### src/rtl/alu_entry_sequencer_if.sv
// Signal bundle between the entry sequencer and the lab board: push key, switches,
// the external mini-ALU and the seven-segment display driver.
interface alu_entry_sequencer_if;
  logic        key_n;
  logic [9:0]  switches;
  logic [3:0]  alu_a;
  logic [3:0]  alu_b;
  logic        alu_op;
  logic [19:0] alu_result;
  logic [19:0] disp_value;
  logic        disp_blank;
  logic [1:0]  state;
  logic        busy;

  modport master (
    output key_n, switches, alu_result,
    input  alu_a, alu_b, alu_op, disp_value, disp_blank, state, busy
  );

  modport slave (
    input  key_n, switches, alu_result,
    output alu_a, alu_b, alu_op, disp_value, disp_blank, state, busy
  );
endinterface

### src/rtl/alu_entry_sequencer.sv
// Debounces the push key, steps the user through operand A / operand B entry,
// holds the ALU inputs, captures the ALU result and chooses what the display shows.
module alu_entry_sequencer #(
  parameter int DEBOUNCE_CYCLES = 50000,
  parameter int BLINK_CYCLES    = 12500000,
  parameter int ALU_LATENCY     = 1
) (
  input  logic                  clk,
  input  logic                  rst,
  alu_entry_sequencer_if.slave  bus
);

  localparam logic [1:0] IDLE    = 2'd0;
  localparam logic [1:0] ENTER_B = 2'd1;
  localparam logic [1:0] WAIT    = 2'd2;
  localparam logic [1:0] SHOW    = 2'd3;

  localparam int DW = $clog2(DEBOUNCE_CYCLES);
  localparam int BW = (BLINK_CYCLES > 1) ? $clog2(BLINK_CYCLES) : 1;
  localparam int WW = (ALU_LATENCY > 1) ? $clog2(ALU_LATENCY) : 1;

  logic          sync1, sync2;
  logic          deb, deb_prev;
  logic [DW-1:0] deb_cnt;
  logic [1:0]    flush;
  logic          armed;
  logic          press;

  logic [1:0]    state_q;
  logic [3:0]    a_q, b_q;
  logic          op_q;
  logic [19:0]   result_q;
  logic [BW-1:0] blink_cnt;
  logic          blink_phase;
  logic [WW-1:0] wait_cnt;

  // Presses stay disarmed after reset until the synchronized key has really been
  // seen released, so a key held through reset never yields a phantom press.
  always_ff @(posedge clk or posedge rst) begin
    if (rst) begin
      sync1    <= 1'b1;
      sync2    <= 1'b1;
      deb      <= 1'b1;
      deb_prev <= 1'b1;
      deb_cnt  <= '0;
      flush    <= '0;
      armed    <= 1'b0;
      press    <= 1'b0;
    end else begin
      // NOTE: non-blocking assignments keep every flop sampling pre-edge values,
      // which is what makes the two-stage synchronizer an actual two-stage delay.
      sync1    <= bus.key_n;
      sync2    <= sync1;
      deb_prev <= deb;
      flush    <= {flush[0], 1'b1};
      armed    <= armed | (flush[1] & sync2);
      press    <= armed & deb_prev & ~deb;
      if (sync2 != deb) begin
        if (deb_cnt == DW'(DEBOUNCE_CYCLES - 1)) begin
          deb     <= sync2;
          deb_cnt <= '0;
        end else begin
          deb_cnt <= deb_cnt + 1'b1;
        end
      end else begin
        deb_cnt <= '0;
      end
    end
  end

  always_ff @(posedge clk or posedge rst) begin
    if (rst) begin
      state_q     <= IDLE;
      a_q         <= '0;
      b_q         <= '0;
      op_q        <= 1'b0;
      result_q    <= '0;
      blink_cnt   <= '0;
      blink_phase <= 1'b0;
      wait_cnt    <= '0;
    end else begin
      case (state_q)
        IDLE: begin
          if (press) begin
            a_q         <= bus.switches[9:6];
            blink_cnt   <= '0;
            blink_phase <= 1'b0;
            state_q     <= ENTER_B;
          end
        end
        ENTER_B: begin
          if (press) begin
            b_q      <= bus.switches[5:2];
            op_q     <= bus.switches[1];
            wait_cnt <= '0;
            state_q  <= WAIT;
          end else if (blink_cnt == BW'(BLINK_CYCLES - 1)) begin
            blink_phase <= ~blink_phase;
            blink_cnt   <= '0;
          end else begin
            blink_cnt <= blink_cnt + 1'b1;
          end
        end
        WAIT: begin
          // Presses are deliberately ignored here; they are not queued for SHOW.
          if (wait_cnt == WW'(ALU_LATENCY - 1)) begin
            result_q <= bus.alu_result;
            state_q  <= SHOW;
          end else begin
            wait_cnt <= wait_cnt + 1'b1;
          end
        end
        SHOW: begin
          if (press) state_q <= IDLE;
        end
        default: state_q <= IDLE;
      endcase
    end
  end

  always_comb begin
    // NOTE: defaulting every output first means no path through the case can
    // leave it unassigned, so no latch is inferred.
    bus.disp_value = result_q;
    case (state_q)
      IDLE:    bus.disp_value = {16'b0, bus.switches[9:6]};
      ENTER_B: bus.disp_value = {16'b0, bus.switches[5:2]};
      default: bus.disp_value = result_q;
    endcase
    bus.disp_blank = ~bus.switches[0] | (state_q == WAIT) |
                     ((state_q == ENTER_B) & blink_phase);
  end

  assign bus.alu_a  = a_q;
  assign bus.alu_b  = b_q;
  assign bus.alu_op = op_q;
  assign bus.state  = state_q;
  assign bus.busy   = (state_q == WAIT);

endmodule
### src/flat_wrapper.sv
// flat-port wrapper written by rule: the top's interface ports become plain ports
module alu_entry_sequencer_flat 
#(
  parameter int DEBOUNCE_CYCLES = 50000,
  parameter int BLINK_CYCLES    = 12500000,
  parameter int ALU_LATENCY     = 1
)
  (clk, rst, bus_key_n, bus_switches, bus_alu_result, bus_alu_a, bus_alu_b, bus_alu_op, bus_disp_value, bus_disp_blank, bus_state, bus_busy);
  alu_entry_sequencer_if bus_i ();
  input  logic clk;
  input  logic rst;
  input wire logic [$bits(bus_i.key_n)-1:0] bus_key_n;
  input wire logic [$bits(bus_i.switches)-1:0] bus_switches;
  input wire logic [$bits(bus_i.alu_result)-1:0] bus_alu_result;
  output wire logic [$bits(bus_i.alu_a)-1:0] bus_alu_a;
  output wire logic [$bits(bus_i.alu_b)-1:0] bus_alu_b;
  output wire logic [$bits(bus_i.alu_op)-1:0] bus_alu_op;
  output wire logic [$bits(bus_i.disp_value)-1:0] bus_disp_value;
  output wire logic [$bits(bus_i.disp_blank)-1:0] bus_disp_blank;
  output wire logic [$bits(bus_i.state)-1:0] bus_state;
  output wire logic [$bits(bus_i.busy)-1:0] bus_busy;
  assign bus_i.key_n = bus_key_n;
  assign bus_i.switches = bus_switches;
  assign bus_i.alu_result = bus_alu_result;
  assign bus_alu_a = bus_i.alu_a;
  assign bus_alu_b = bus_i.alu_b;
  assign bus_alu_op = bus_i.alu_op;
  assign bus_disp_value = bus_i.disp_value;
  assign bus_disp_blank = bus_i.disp_blank;
  assign bus_state = bus_i.state;
  assign bus_busy = bus_i.busy;
  alu_entry_sequencer #(.DEBOUNCE_CYCLES(DEBOUNCE_CYCLES), .BLINK_CYCLES(BLINK_CYCLES), .ALU_LATENCY(ALU_LATENCY)) u_core (.clk(clk), .rst(rst), .bus(bus_i));
endmodule
### config.mk
export PLATFORM = asap7
export DESIGN_NAME = alu_entry_sequencer_flat
export DESIGN_NICKNAME = d
export VERILOG_FILES = /design/src/rtl/alu_entry_sequencer_if.sv /design/src/rtl/alu_entry_sequencer.sv /design/src/flat_wrapper.sv
export SDC_FILE = /design/constraint.sdc
export NUM_CORES = 1
export LEC_CHECK = 0
export BUFFER_PORTS_ARGS = -buffer_cell BUFx2_ASAP7_75t_R
export CAP_MARGIN = 10
export CORE_UTILIZATION = 62
export CORNER = TC
export DETAILED_ROUTE_END_ITERATION = 16
export HOLD_SLACK_MARGIN = 5.0
export PLACE_DENSITY = 0.87
export SLEW_MARGIN = 10
export SYNTH_ARGS = -nofsm -noshare
export SYNTH_HDL_FRONTEND = slang
export SYNTH_SLANG_ARGS = --single-unit
### constraint.sdc
# times in ps, capacitances in fF
create_clock -name clk -period 812 [get_ports clk]
set_input_delay 121.8 -clock clk [delete_from_list [all_inputs] [get_ports clk]]
set_output_delay 121.8 -clock clk [all_outputs]
set_load 5 [all_outputs]
[Yosys cells after proc, flatten, opt, wreduce, memory -nomap -nowiden]
Index checks and enable logic that the tools add are counted.
Storage, ports and cells
  logic and storage cells: 71
  input port bits: 33
  flip-flop bits (word level): 81
Cells by class
  equal/unequal tests: 12
  $add $sub $neg: 3
  bitwise gates (word level): 11
  reduce and logical (&&, ||, !) cells: 11
  multiplexer cells: 18
Operators by type and width (number)
  24-bit two-way mux: 3
  24-bit case mux with 2 select lines: 1
  20-bit case mux with 2 select lines: 1
  16-bit two-way mux: 2
  24-bit by 1-bit adder with 24-bit output, second input constant: 1
  24-bit == test, second input constant: 1
  16-bit by 1-bit adder with 16-bit output, second input constant: 1
  16-bit == test, second input constant: 1
  2-bit AND reduction: 5
  2-bit two-way mux: 4
  2-bit by 1-bit != test with 1-bit output, second input constant: 4
  2-bit case mux with 4 select lines: 1
  4-bit AND reduction: 2
  1-bit bitwise AND: 4
  2-bit == test, second input constant: 2
  1-bit two-way mux: 4
  2-bit != test, second input constant: 2
  1-bit inverter: 4
  1-bit case mux with 2 select lines: 2
  2-bit nonzero test: 2
  1-bit OR: 3
  3-bit AND reduction: 1
  2-bit by 1-bit == test with 1-bit output, second input constant: 1
  2-bit zero test: 1
  other kinds (2): 2

[Logic depth before layout (Yosys ltp)]
Gate-level depths: netlist of the first run.
  depth in word-level cells: 4
  gate-level depth with buffers: 7

[Worst setup path after synthesis of the first run]
Ideal clock, no wire load.
  path kind: register to register
  start: register u_core.blink_cnt[3]
  end: register u_core.blink_cnt[19]
  path slack: 480.5 ps
  arrival time: 312.9 ps
  library setup time: 18.6 ps
  data required time: 793.4 ps
  cell stages (with the launch flop): 8
  cell sequence: DFFASRHQNx1 > OR5x1 > BUFx3 > OR5x1 > BUFx6f > OR4x1 > XOR2x2 > AND2x4
Between the ends
  longest elaborated chain between the ends: 4
  elaborated cells between the ends (all ways): 5
  classes of those cells: 1 x add/sub; 1 x eq/ne; 3 x mux
RTL lines
  start, declared: RTL line alu_entry_sequencer.sv:33  | logic [BW-1:0] blink_cnt;
  start signal, assigned: RTL line alu_entry_sequencer.sv:101  | blink_cnt <= blink_cnt + 1'b1;
  24-bit by 1-bit adder with 24-bit output / 24-bit == test (equally long branches): RTL line alu_entry_sequencer.sv:101, alu_entry_sequencer.sv:97
  24-bit two-way mux (*): RTL line alu_entry_sequencer.sv:97  | end else if (blink_cnt == BW'(BLINK_CYCLES - 1)) begin
  24-bit two-way mux (*): RTL line alu_entry_sequencer.sv:92  | if (press) begin
  24-bit case mux with 2 select lines (*): RTL line alu_entry_sequencer.sv:82  | case (state_q)
Mark *: on every way between the ends. The rest lies on a longest branch, timed or not. The select of a mux whose other input is x is not followed.
A chain may end at the register's enable or synchronous reset.

[Worst setup path in the final report of the first run]
  start: register u_core.state_q[1] (netlist: u_core.bus.state[1])
  end: output bus_disp_blank
Between the ends
  longest elaborated chain between the ends: 3
  elaborated cells between the ends (all ways): 5
  classes of those cells: 2 x eq/ne; 3 x bitwise
RTL lines
  start, declared: RTL line alu_entry_sequencer.sv:29  | logic [1:0] state_q;
  start signal, assigned: RTL line alu_entry_sequencer.sv:73  | state_q <= IDLE;
  start signal, assigned: RTL line alu_entry_sequencer.sv:88  | state_q <= ENTER_B;
  start signal, assigned: RTL line alu_entry_sequencer.sv:96  | state_q <= WAIT;
  2-bit == test / 2-bit by 1-bit == test with 1-bit output (equally long branches): RTL line alu_entry_sequencer.sv:130, alu_entry_sequencer.sv:131
  1-bit OR / 1-bit bitwise AND (equally long branches): RTL line alu_entry_sequencer.sv:130, alu_entry_sequencer.sv:131
  1-bit OR (*): RTL line alu_entry_sequencer.sv:130  | bus.disp_blank = ~bus.switches[0] | (state_q == WAIT) |
  end, declared: RTL line flat_wrapper.sv:19  | output wire logic [$bits(bus_i.disp_blank)-1:0] bus_disp_blank;
Mark *: on every way between the ends. The rest lies on a longest branch, timed or not.

==> metrics.txt, run 1 <==
status=complete, no violations; Crit Path Class=register to output pin; Hold Crit Endpoint=u_core.flush[1]; Mapped Area=roughly 60 µm²; PortBufs=65; max cap viols=0; total power=between 0.1 and 0.15 mW; RePlAce Congestion=approximately 0.57; Worst EP arrival=about 440 ps; DR WL/cell=between 1.5 and 2 µm; pre-CTS setup slack=about 340 ps; Area contributors post-synth=DFFASRHQNx1, NAND2x1, OA21x2; Core Box Area=around 92 µm²; Initial Util=between 60 and 70%; Critical Path RT=between 600 and 700 ps; VDD IR max=approximately 0.9 mV; Worst R2R Setup Slack=415 ps; hpwl dp=~760 µm; switching portion of total power=between 30% and 40%; unrepaired setup endpoints after global routing=false; Layout area overhead=17.7%; final WL=1030 µm; Yosys top cell by area=DFFASRHQNx1; TritonCTS Sinks=80; Max Slew Vio Count=0; Syn. warnings=1; vias in the first global route=about 3,700; Inserted Diodes=0; share of cells above drive strength 1=a little over 30%; # hold bufs at CTS=0; H-tree depth=3; Num CTS Buffers=9; asr flop ratio synth=100%; Worst-path clk slew=40 ps; Flop pwr share=approximately 47%; most used cell, CP=BUFx3; nets=approximately 570; Final Cycle Share=approximately 69%; power per cell area=between 2000 and 2500 nW/µm²; worst hold path stage count=1; die area=between 100 and 150 µm²; pin count of the biggest net entering global routing=between 50 and 60; CP max stage delay=about 70 ps; Leak=between 50 and 60 nW; DIE HEIGHT=~12 µm; worst r2r src=u_core.bus.state[0]; via-per-instance ratio=~6.6; fin crit period=~560 ps; setup TNS=0 ps; Switch Pwr=0.0509 mW; most common cell after layout, fill and taps aside=TIEHIx1; register area share after synthesis=about half; HP Start=u_core.flush[0]; Die Wd=~12 µm; commonest cells after routing, fill and taps aside=TIEHIx1, DFFASRHQNx1, BUFx2; fmax=1790 MHz; fillers=between 400 and 500; Startpoint Class=register; syn avg cell area=0.151 µm²; CP max stage cell=BUFx3; Final Hold Fails=0; # resized after CTS=0; FF-to-FF End=u_core.blink_cnt[19]; Core Rows=35; Seq cells post-synth=80; final setup vio count=0; clock buffer depth=2; post-route ant nets=0; via count=~4,000; TritonCTS clock tree=built; total track usage=a little under a tenth; starting DRC count in detailed routing=112; Post-route DRC=0; Pint=roughly 0.089 mW; share of total power in the clock network=44.7%; I/O pin cnt=66; Slew @ Worst Pin=243 ps; Rel. slew slack=approximately a quarter; Hold WC Path Type=register to register; Post CTS Setup Buffer Count=0; global-route wire length before repair=around 1700 µm; Layout Skew=slightly above 7 ps; first drt pass iteration count=4; Worst R2R Path Depth=5; Post-Syn Instances=between 300 and 400; Comb pwr share=around 8.4%; crit-path cells=BUFx3, INVx2, NAND2x1, BUFx3, AND3x1, INVx1, BUFx2; share of the synthesized area in the top cell type=approximately half; Primary FF master, synth=DFFASRHQNx1; Root Buffer Master=BUFx2; synth unique cells=32; Clock Latency Late Sink=roughly 67 ps; crit-path max FO=36; final setup margin=254 ps; kind of end point of the critical path=output pin; total global routing overflow=0
final cells by class:
type	count	area, µm²	area share (%)
clock inverters	6	0.510	0.731
flip-flops and latches	80	30.3	43.4
inverters	34	1.52	2.17
tie cells	81	3.54	5.07
repair buffers	68	5.00	7.16
well taps	70	2.04	2.92
clock buffers	10	0.860	1.23
multi-input cells	260	26.0	37.3
metal layers:
layer  vias to the layer above  track usage (%)  wire length (µm)
M6                           0                0                 0
M2                        2204             21.7               361
M5                           0             2.97                34
M1                        1523                -                 -
M7                           -                0                 0
M4                          38             3.89               121
M3                         275             17.7               508
synth_stat cells (2+ instances only):
cell         number
DFFASRHQNx1      80
NAND2x1          51
INVx1            33
OA21x2           33
AND3x1           26
NOR2x1           23
OR3x1            23
BUFx2            16
AO21x1           13
AND2x2           12
OAI21x1          11
OR2x2            11
XOR2x2           11
OR5x1            10
OR4x1             9
OA211x2           6
AND4x1            4
AOI21x1           4
XNOR2x2           3
NOR3x1            2
worst max path at each step:
stage	from	endpoint	slack, ps	cells past startpoint
3_3_place_gp	u_core.bus.state[1]	bus_disp_blank	345	7
6_report	u_core.bus.state[1]	bus_disp_blank	254	7
2_1_floorplan	rst	u_core.deb	379	1
5_1_grt	u_core.bus.state[1]	bus_disp_blank	235	7
3_5_place_dp	u_core.bus.state[1]	bus_disp_blank	338	7
4_1_cts	u_core.bus.state[1]	bus_disp_blank	256	7
registers in the layout, indices dropped and copies added (netlist names):
signal	cells
u_core.deb	1
u_core.bus.alu_b	4
u_core.result_q	20
u_core.press	1
u_core.sync2	1
u_core.blink_cnt	24
u_core.sync1	1
u_core.deb_prev	1
u_core.blink_phase	1
u_core.bus.state	2
u_core.deb_cnt	16
u_core.bus.alu_op	1
u_core.armed	1
u_core.bus.alu_a	4
u_core.flush	2
metrics by stage:
stage	util [%]	area (µm²)	hold WS, ps	cells
finish	76.0	69.8	45.7	609
floorplan	-	62.8	46.6	473
detailed placement	74.5	68.5	48.4	593
CTS	76.0	69.8	45.9	609
global placement	74.5	68.5	47.0	593
global route	76.0	69.8	39.7	609
power by group through the flow:
stage	sequential, mW	clock [mW]	combinational, mW
after CTS	0.0655	0.0631	0.0115
after global routing	0.0655	0.0670	0.0124
after global placement	0.0681	0	0.0115
after floorplan	0.0681	0	0.00752
after detailed placement	0.0681	0	0.0115
final	0.0655	0.0625	0.0117
kinds of logic after synthesis:
| logic type | synth area share (%) |
|---|---|
| DFF | 51.1 |
| AOI/OAI and AO/OA | 13.0 |
| xor gates and xnor gates | 3.79 |
| buffers and inverters | 4.89 |
| other | 0.0737 |
| and+or+nand+nor | 27.2 |
critical path: cells and delay by family, from the launching register on:
kind | cells | cell delay, ps
buf+inv | 5 | 204
simple gates | 2 | 88
flops | 1 | 62
Power figures use the tool's default switching activity.
==> inputs of run 2 (changes only) <==
CORE_UTILIZATION = 58   (was 62)
PLACE_DENSITY = 0.82   (was 0.87)
clock period = 550 ps   (was 812 ps; I/O delays follow)
==> run 2 against run 1 <==
First-iteration DRC count fell by 5.4%. Critical endpoint is now bus_busy. Wire length rose by 3.2%. Flip-flop and latch count did not move. Largest cell class unchanged. Count of clock-buffer cells in the layout rose by 3. Global-route usage fell by 0.20 points. Cell area rose by 0.56%. Clock skew rose by 1.1 ps. Sequential power rose by 48%. Critical path type unchanged.
==> metrics.txt, run 2 (same netlist as run 1, synthesis figures left out) <==
status=complete, no violations (unchanged); Initial Util=59.1% (was 64.6%); fin crit period=445 ps; TritonCTS Sinks=80 (unchanged); CP max stage delay=127 ps (was 70 ps); commonest cells after routing, fill and taps aside=TIEHIx1, DFFASRHQNx1, BUFx2 (unchanged); Inserted Diodes=0 (unchanged); Clock Latency Late Sink=68 ps (was 67 ps); Max Slew Vio Count=0 (unchanged); max cap viols=0 (unchanged); via-per-instance ratio=6.68 (was 6.63); Hold Crit Endpoint=u_core.sync1 (was u_core.flush[1]); Worst R2R Setup Slack=148 ps (was 415 ps); Post-route DRC=0 (unchanged); first drt pass iteration count=4 (unchanged); Hold WC Path Type=input port to register (was register to register); starting DRC count in detailed routing=106 (was 112); max reg flops=24 (unchanged); DIE HEIGHT=12.1 µm (was 11.8 µm); CP max stage cell=DFFASRHQNx1 (was BUFx3); Slew @ Worst Pin=202 ps (was 243 ps); grt M2 use=20.0% (was 21.7%); pin count of the biggest net entering global routing=43 (was 53); PortBufs=65 (unchanged); Layout Skew=8.17 ps (was 7.06 ps); Critical Path RT=468 ps (was 690 ps); Root Buffer Master=BUFx2 (unchanged); fmax=2250 MHz; worst hold path stage count=2 (was 1); crit-path cells=NAND2x1, BUFx3, INVx1, BUFx2 (was BUFx3, INVx2, NAND2x1, BUFx3, AND3x1, INVx1, BUFx2); hpwl dp=776 µm (was 755 µm); crit-path max FO=41 (was 36); die area=147 µm² (was 139 µm²); grt peak-use layer=M2 (unchanged); H-tree depth=3 (unchanged); final WL=1060 µm (was 1030 µm); VDD IR max=1.39 mV (was 0.904 mV); Worst R2R Path Depth=5 (unchanged); multi-input combinational cell area=26.0 µm² (unchanged); post-route ant nets=0 (unchanged); Rel. slew slack=36.8% (was 24.0%); Worst-path clk slew=43 ps (was 40 ps); vias in the first global route=3,887 (was 3,726); Final Core Density=70.0% (was 76.0%); Worst EP arrival=363 ps (was 436 ps); Crit Path Class=register to output pin (unchanged); via count=4,101 (was 4,040); TritonCTS clock tree=built (unchanged); Final Hold Fails=0 (unchanged); Layout area overhead=18.4% (was 17.7%); global-route wire length before repair=1780 µm (was 1690 µm); nets=568 (was 567); total track usage=9.14% (was 9.34%); Largest regs=u_core.blink_cnt: 24 flops, u_core.result_q: 20 flops, u_core.deb_cnt: 16 flops (unchanged); worst r2r src=u_core.bus.state[0] (unchanged); Post CTS Setup Buffer Count=0 (unchanged); final setup vio count=0 (unchanged); fillers=523 (was 452); power per cell area=3080 nW/µm² (was 2000 nW/µm²); M4 GRT Util=4.05% (was 3.89%); Leak=50.5 nW (was 50.1 nW); DR WL/cell=1.72 µm (was 1.68 µm); Core Box Area=100 µm² (was 91.9 µm²); kind of end point of the critical path=output pin (unchanged); largest reg by FF count=u_core.blink_cnt (unchanged); HP Start=bus_key_n (was u_core.flush[0]); M3 GRT Util=18.4% (was 17.7%); Core Rows=37 (was 35); RePlAce Congestion=0.535 (was 0.573); Startpoint Class=register (unchanged); most common cell after layout, fill and taps aside=TIEHIx1 (unchanged); Die Wd=12.1 µm (was 11.8 µm); setup TNS=0 ps (unchanged); unrepaired setup endpoints after global routing=false (unchanged); FF-to-FF End=u_core.blink_cnt[19] (unchanged); Num CTS Buffers=9 (unchanged); I/O pin cnt=66 (unchanged); clock buffer depth=2 (unchanged); total global routing overflow=0 (unchanged); share of cells above drive strength 1=30.9% (was 30.8%); register area=30.3 µm² (unchanged); Final Cycle Share=about four fifths
## run 2: cell count changes in the layout (fill, tap and decap cells not counted)
cell and delta:
INVx3 -3, BUFx2 +2, BUFx10 +1, BUFx8 +1
INVx4 +1, INVx6 -1
## run 2: worst max-delay path by stage
stage / slack [ps] / startpoint / cells after the start / end
floorplan: 157 / rst / 1 / u_core.deb
CTS: 104 / u_core.bus.state[0] / 4 / bus_busy
global placement: 170 / u_core.bus.state[0] / 5 / u_core.blink_cnt[19]
finish: 105 / u_core.bus.state[0] / 4 / bus_busy
detailed placement: 164 / u_core.bus.state[0] / 5 / u_core.blink_cnt[19]
global route: 88 / u_core.bus.state[0] / 4 / bus_busy
## run 2: cell type report
| cell class | instances | area share (%) |
|---|---|---|
| well taps | 74 | 3.07 |
| clock buffers | 13 | 1.87 |
| multi-input cells | 260 | 37.1 |
| clock inverters | 3 | 0.374 |
| tie cells | 81 | 5.04 |
| flip-flops and latches | 80 | 43.2 |
| repair buffers | 69 | 7.22 |
| inverters | 34 | 2.16 |
## run 2: through the flow
stage               instance area (µm²)  std cells  hold WS [ps]  worst slack [ps]  power, mW
floorplan                          62.8        473          46.6               157      0.112
global placement                   68.6        597          47.0               170      0.117
detailed placement                 68.6        597          47.5               164      0.118
finish                             70.2        614          27.3               105      0.216
CTS                                70.2        613          8.67               104      0.217
global route                       70.2        614          21.3              88.2      0.224
## run 2: per-layer routing
layer | vias up | wire length [µm]
M1 | 1525 | -
M2 | 2269 | 375
M3 | 266 | 535
M4 | 41 | 120
M5 | 0 | 28
M6 | 0 | 0
M7 | - | 0
## run 2: critical path: cells and delay by family (launching register included)
family | cells | cell delay, ps
flops | 1 | 127
buf+inv | 3 | 117
simple gates | 1 | 41
## run 2: report_power, final
group          internal (mW)  total [mW]  switching (mW)
Sequential            0.0958      0.0968        0.000936
Clock                 0.0422       0.102          0.0600
Combinational        0.00580      0.0173          0.0115
Total                  0.144       0.216          0.0725
## run 2: what timing repair did
action | CTS | global route
endpoints found under the hold margin | 0 | 1
resized for setup | 0 | 0
hold buffers | 0 | 1
setup endpoints to repair | 0 | 0
==> inputs of run 3 (changes only) <==
CORE_UTILIZATION = 52   (was 58)
PLACE_DENSITY = 0.78   (was 0.82)
clock period = 400 ps   (was 550 ps; I/O delays follow)
==> run 3 against run 2 <==
Non-clock buffer count increased by 5. Largest power group unchanged. Register-to-register slack got worse by 86 ps. Clock skew decreased by 3.1 ps. Critical endpoint is now bus_disp_value[1]. Wire length decreased by 0.38%. Count of clock-buffer cells in the layout decreased by 3. Core utilization decreased by 6.5 points.
==> metrics.txt, run 3 (same netlist as run 1, synthesis figures left out) <==
status=complete, no violations (unchanged); largest reg by FF count=u_core.blink_cnt (unchanged); Core Rows=39 (was 37); via count=4,050 (was 4,101); Clock Latency Late Sink=66 ps (was 68 ps); first drt pass iteration count=4 (unchanged); DIE HEIGHT=12.7 µm (was 12.1 µm); uppermost layer routed=M5 (unchanged); hpwl dp=777 µm (was 776 µm); Final Cycle Share=90.9%; most common cell after layout, fill and taps aside=TIEHIx1 (unchanged); kind of end point of the critical path=output pin (unchanged); Worst Path Buf+Inv=2 (was 3); unrepaired setup endpoints after global routing=false (unchanged); global-route wire length before repair=1750 µm (was 1780 µm); Inserted Diodes=0 (unchanged); die area=161 µm² (was 147 µm²); Rel. slew slack=54.0% (was 36.8%); I/O pin cnt=66 (unchanged); CP top delay family=buffers and inverters (was flip-flops); final setup vio count=0 (unchanged); total global routing overflow=0 (unchanged); CP max stage delay=69 ps (was 127 ps); worst r2r src=u_core.blink_cnt[3] (was u_core.bus.state[0]); Post-route DRC=0 (unchanged); fin crit period=between 300 and 400 ps; Post-Place Cells=605 (was 597); Crit. Startpoint=u_core.bus.state[1] (was u_core.bus.state[0]); wire length on M2=389 µm (was 375 µm); Num CTS Buffers=9 (unchanged); CP max stage cell=DFFASRHQNx1 (unchanged); Die Wd=12.7 µm (was 12.1 µm); VDD IR max=3.05 mV (was 1.39 mV); TritonCTS clock tree=built (unchanged); M4 WL=113 µm (was 120 µm); final setup margin=36.6 ps (was 105 ps); Root Buffer Master=BUFx4 (was BUFx2); total power=0.310 mW (was 0.216 mW); Slew @ Worst Pin=147 ps (was 202 ps); max reg flops=24 (unchanged); vias in the first global route=3,837 (was 3,887); nets=573 (was 568); max cap viols=0 (unchanged); fmax=2750 MHz; Worst-path clk slew=28 ps (was 43 ps); # resized after CTS=0 (unchanged); Layout area overhead=20.0% (was 18.4%); Startpoint Class=register (unchanged); pre-CTS setup slack=71.0 ps (was 164 ps); power per cell area=4360 nW/µm² (was 3080 nW/µm²); Leak=51.6 nW (was 50.5 nW); Final Hold Fails=0 (unchanged); pin count of the biggest net entering global routing=41 (was 43); final WL=1060 µm (about the same); commonest cells after routing, fill and taps aside=TIEHIx1, DFFASRHQNx1, BUFx2 (unchanged); post-route ant nets=0 (unchanged); Hold WC Path Type=input port to asynchronous set/reset pin (was input port to register); crit-path cells=BUFx3, OA211x2, AOI21x1, BUFx2 (was NAND2x1, BUFx3, INVx1, BUFx2); share of cells above drive strength 1=31.6% (was 30.9%); total track usage=8.33% (was 9.14%); Initial Util=52.9% (was 59.1%); Largest regs=u_core.blink_cnt: 24 flops, u_core.result_q: 20 flops, u_core.deb_cnt: 16 flops (unchanged); Layout Skew=5.10 ps (was 8.17 ps); Crit Path Class=register to output pin (unchanged); Worst R2R Path Depth=5 (unchanged); Final Non-Filler Cells=623 (was 614); WL M3=514 µm (was 535 µm); starting DRC count in detailed routing=125 (was 106); clock buffer depth=2 (unchanged); Core Box Area=112 µm² (was 100 µm²); PortBufs=65 (unchanged); crit-path max FO=33 (was 41); via-per-instance ratio=6.50 (was 6.68); Crit path depth=4 (unchanged); TritonCTS Sinks=80 (unchanged); RePlAce Congestion=0.542 (was 0.535); Critical Path RT=340 ps (was 468 ps); setup TNS=0 ps (unchanged); Worst EP arrival=303 ps (was 363 ps); DR WL/cell=1.69 µm (was 1.72 µm); Max Slew Vio Count=0 (unchanged); H-tree depth=3 (unchanged)
## run 3: report_power, final
group / internal (mW) / total [mW] / switching [mW] / leakage [nW]
clock: 0.0603 / 0.152 / 0.0920 / 2.15
sequential: 0.132 / 0.134 / 0.00126 / 11.5
combinational: 0.00828 / 0.0241 / 0.0158 / 38.0
## run 3: per-layer routing
| layer | vias up | track usage (%) |
|---|---|---|
| M1 | 1535 | - |
| M2 | 2254 | 18.5 |
| M3 | 221 | 15.8 |
| M4 | 40 | 4.00 |
| M5 | 0 | 3.09 |
| M6 | 0 | 0 |
| M7 | - | 0 |
## run 3: area by class of cell
type | instances | area (µm²)
clock buffer | 10 | 1.12
clock inverter | 6 | 0.831
fill | 606 | 40.9
inverter | 34 | 1.52
multi-input combinational | 260 | 26.0
sequential | 80 | 30.3
tap | 78 | 2.27
tie | 81 | 3.54
timing repair buffer | 74 | 5.50
## run 3: repair_timing
item	in CTS	in global routing
hold endpoints to repair	1	1
hold buffers	1	1
setup buffers	0	0
## run 3: worst paths after layout
path,end,slack [ps]
min reg2reg,u_core.sync2,46
max,bus_disp_value[1],37
max in group asynchronous,u_core.blink_phase,273
min,u_core.deb_cnt[12],10
max reg2reg,u_core.blink_cnt[19],62
min in group clk,u_core.result_q[2],12
## run 3: metrics by stage
stage / hold WS (ps) / util, % / cell area, µm²
floorplan: 46.6 / - / 62.8
global placement: 46.7 / 61.6 / 69.1
detailed placement: 47.3 / 61.6 / 69.1
CTS: 6.60 / 63.5 / 71.1
global route: 6.42 / 63.5 / 71.2
finish: 9.89 / 63.5 / 71.2
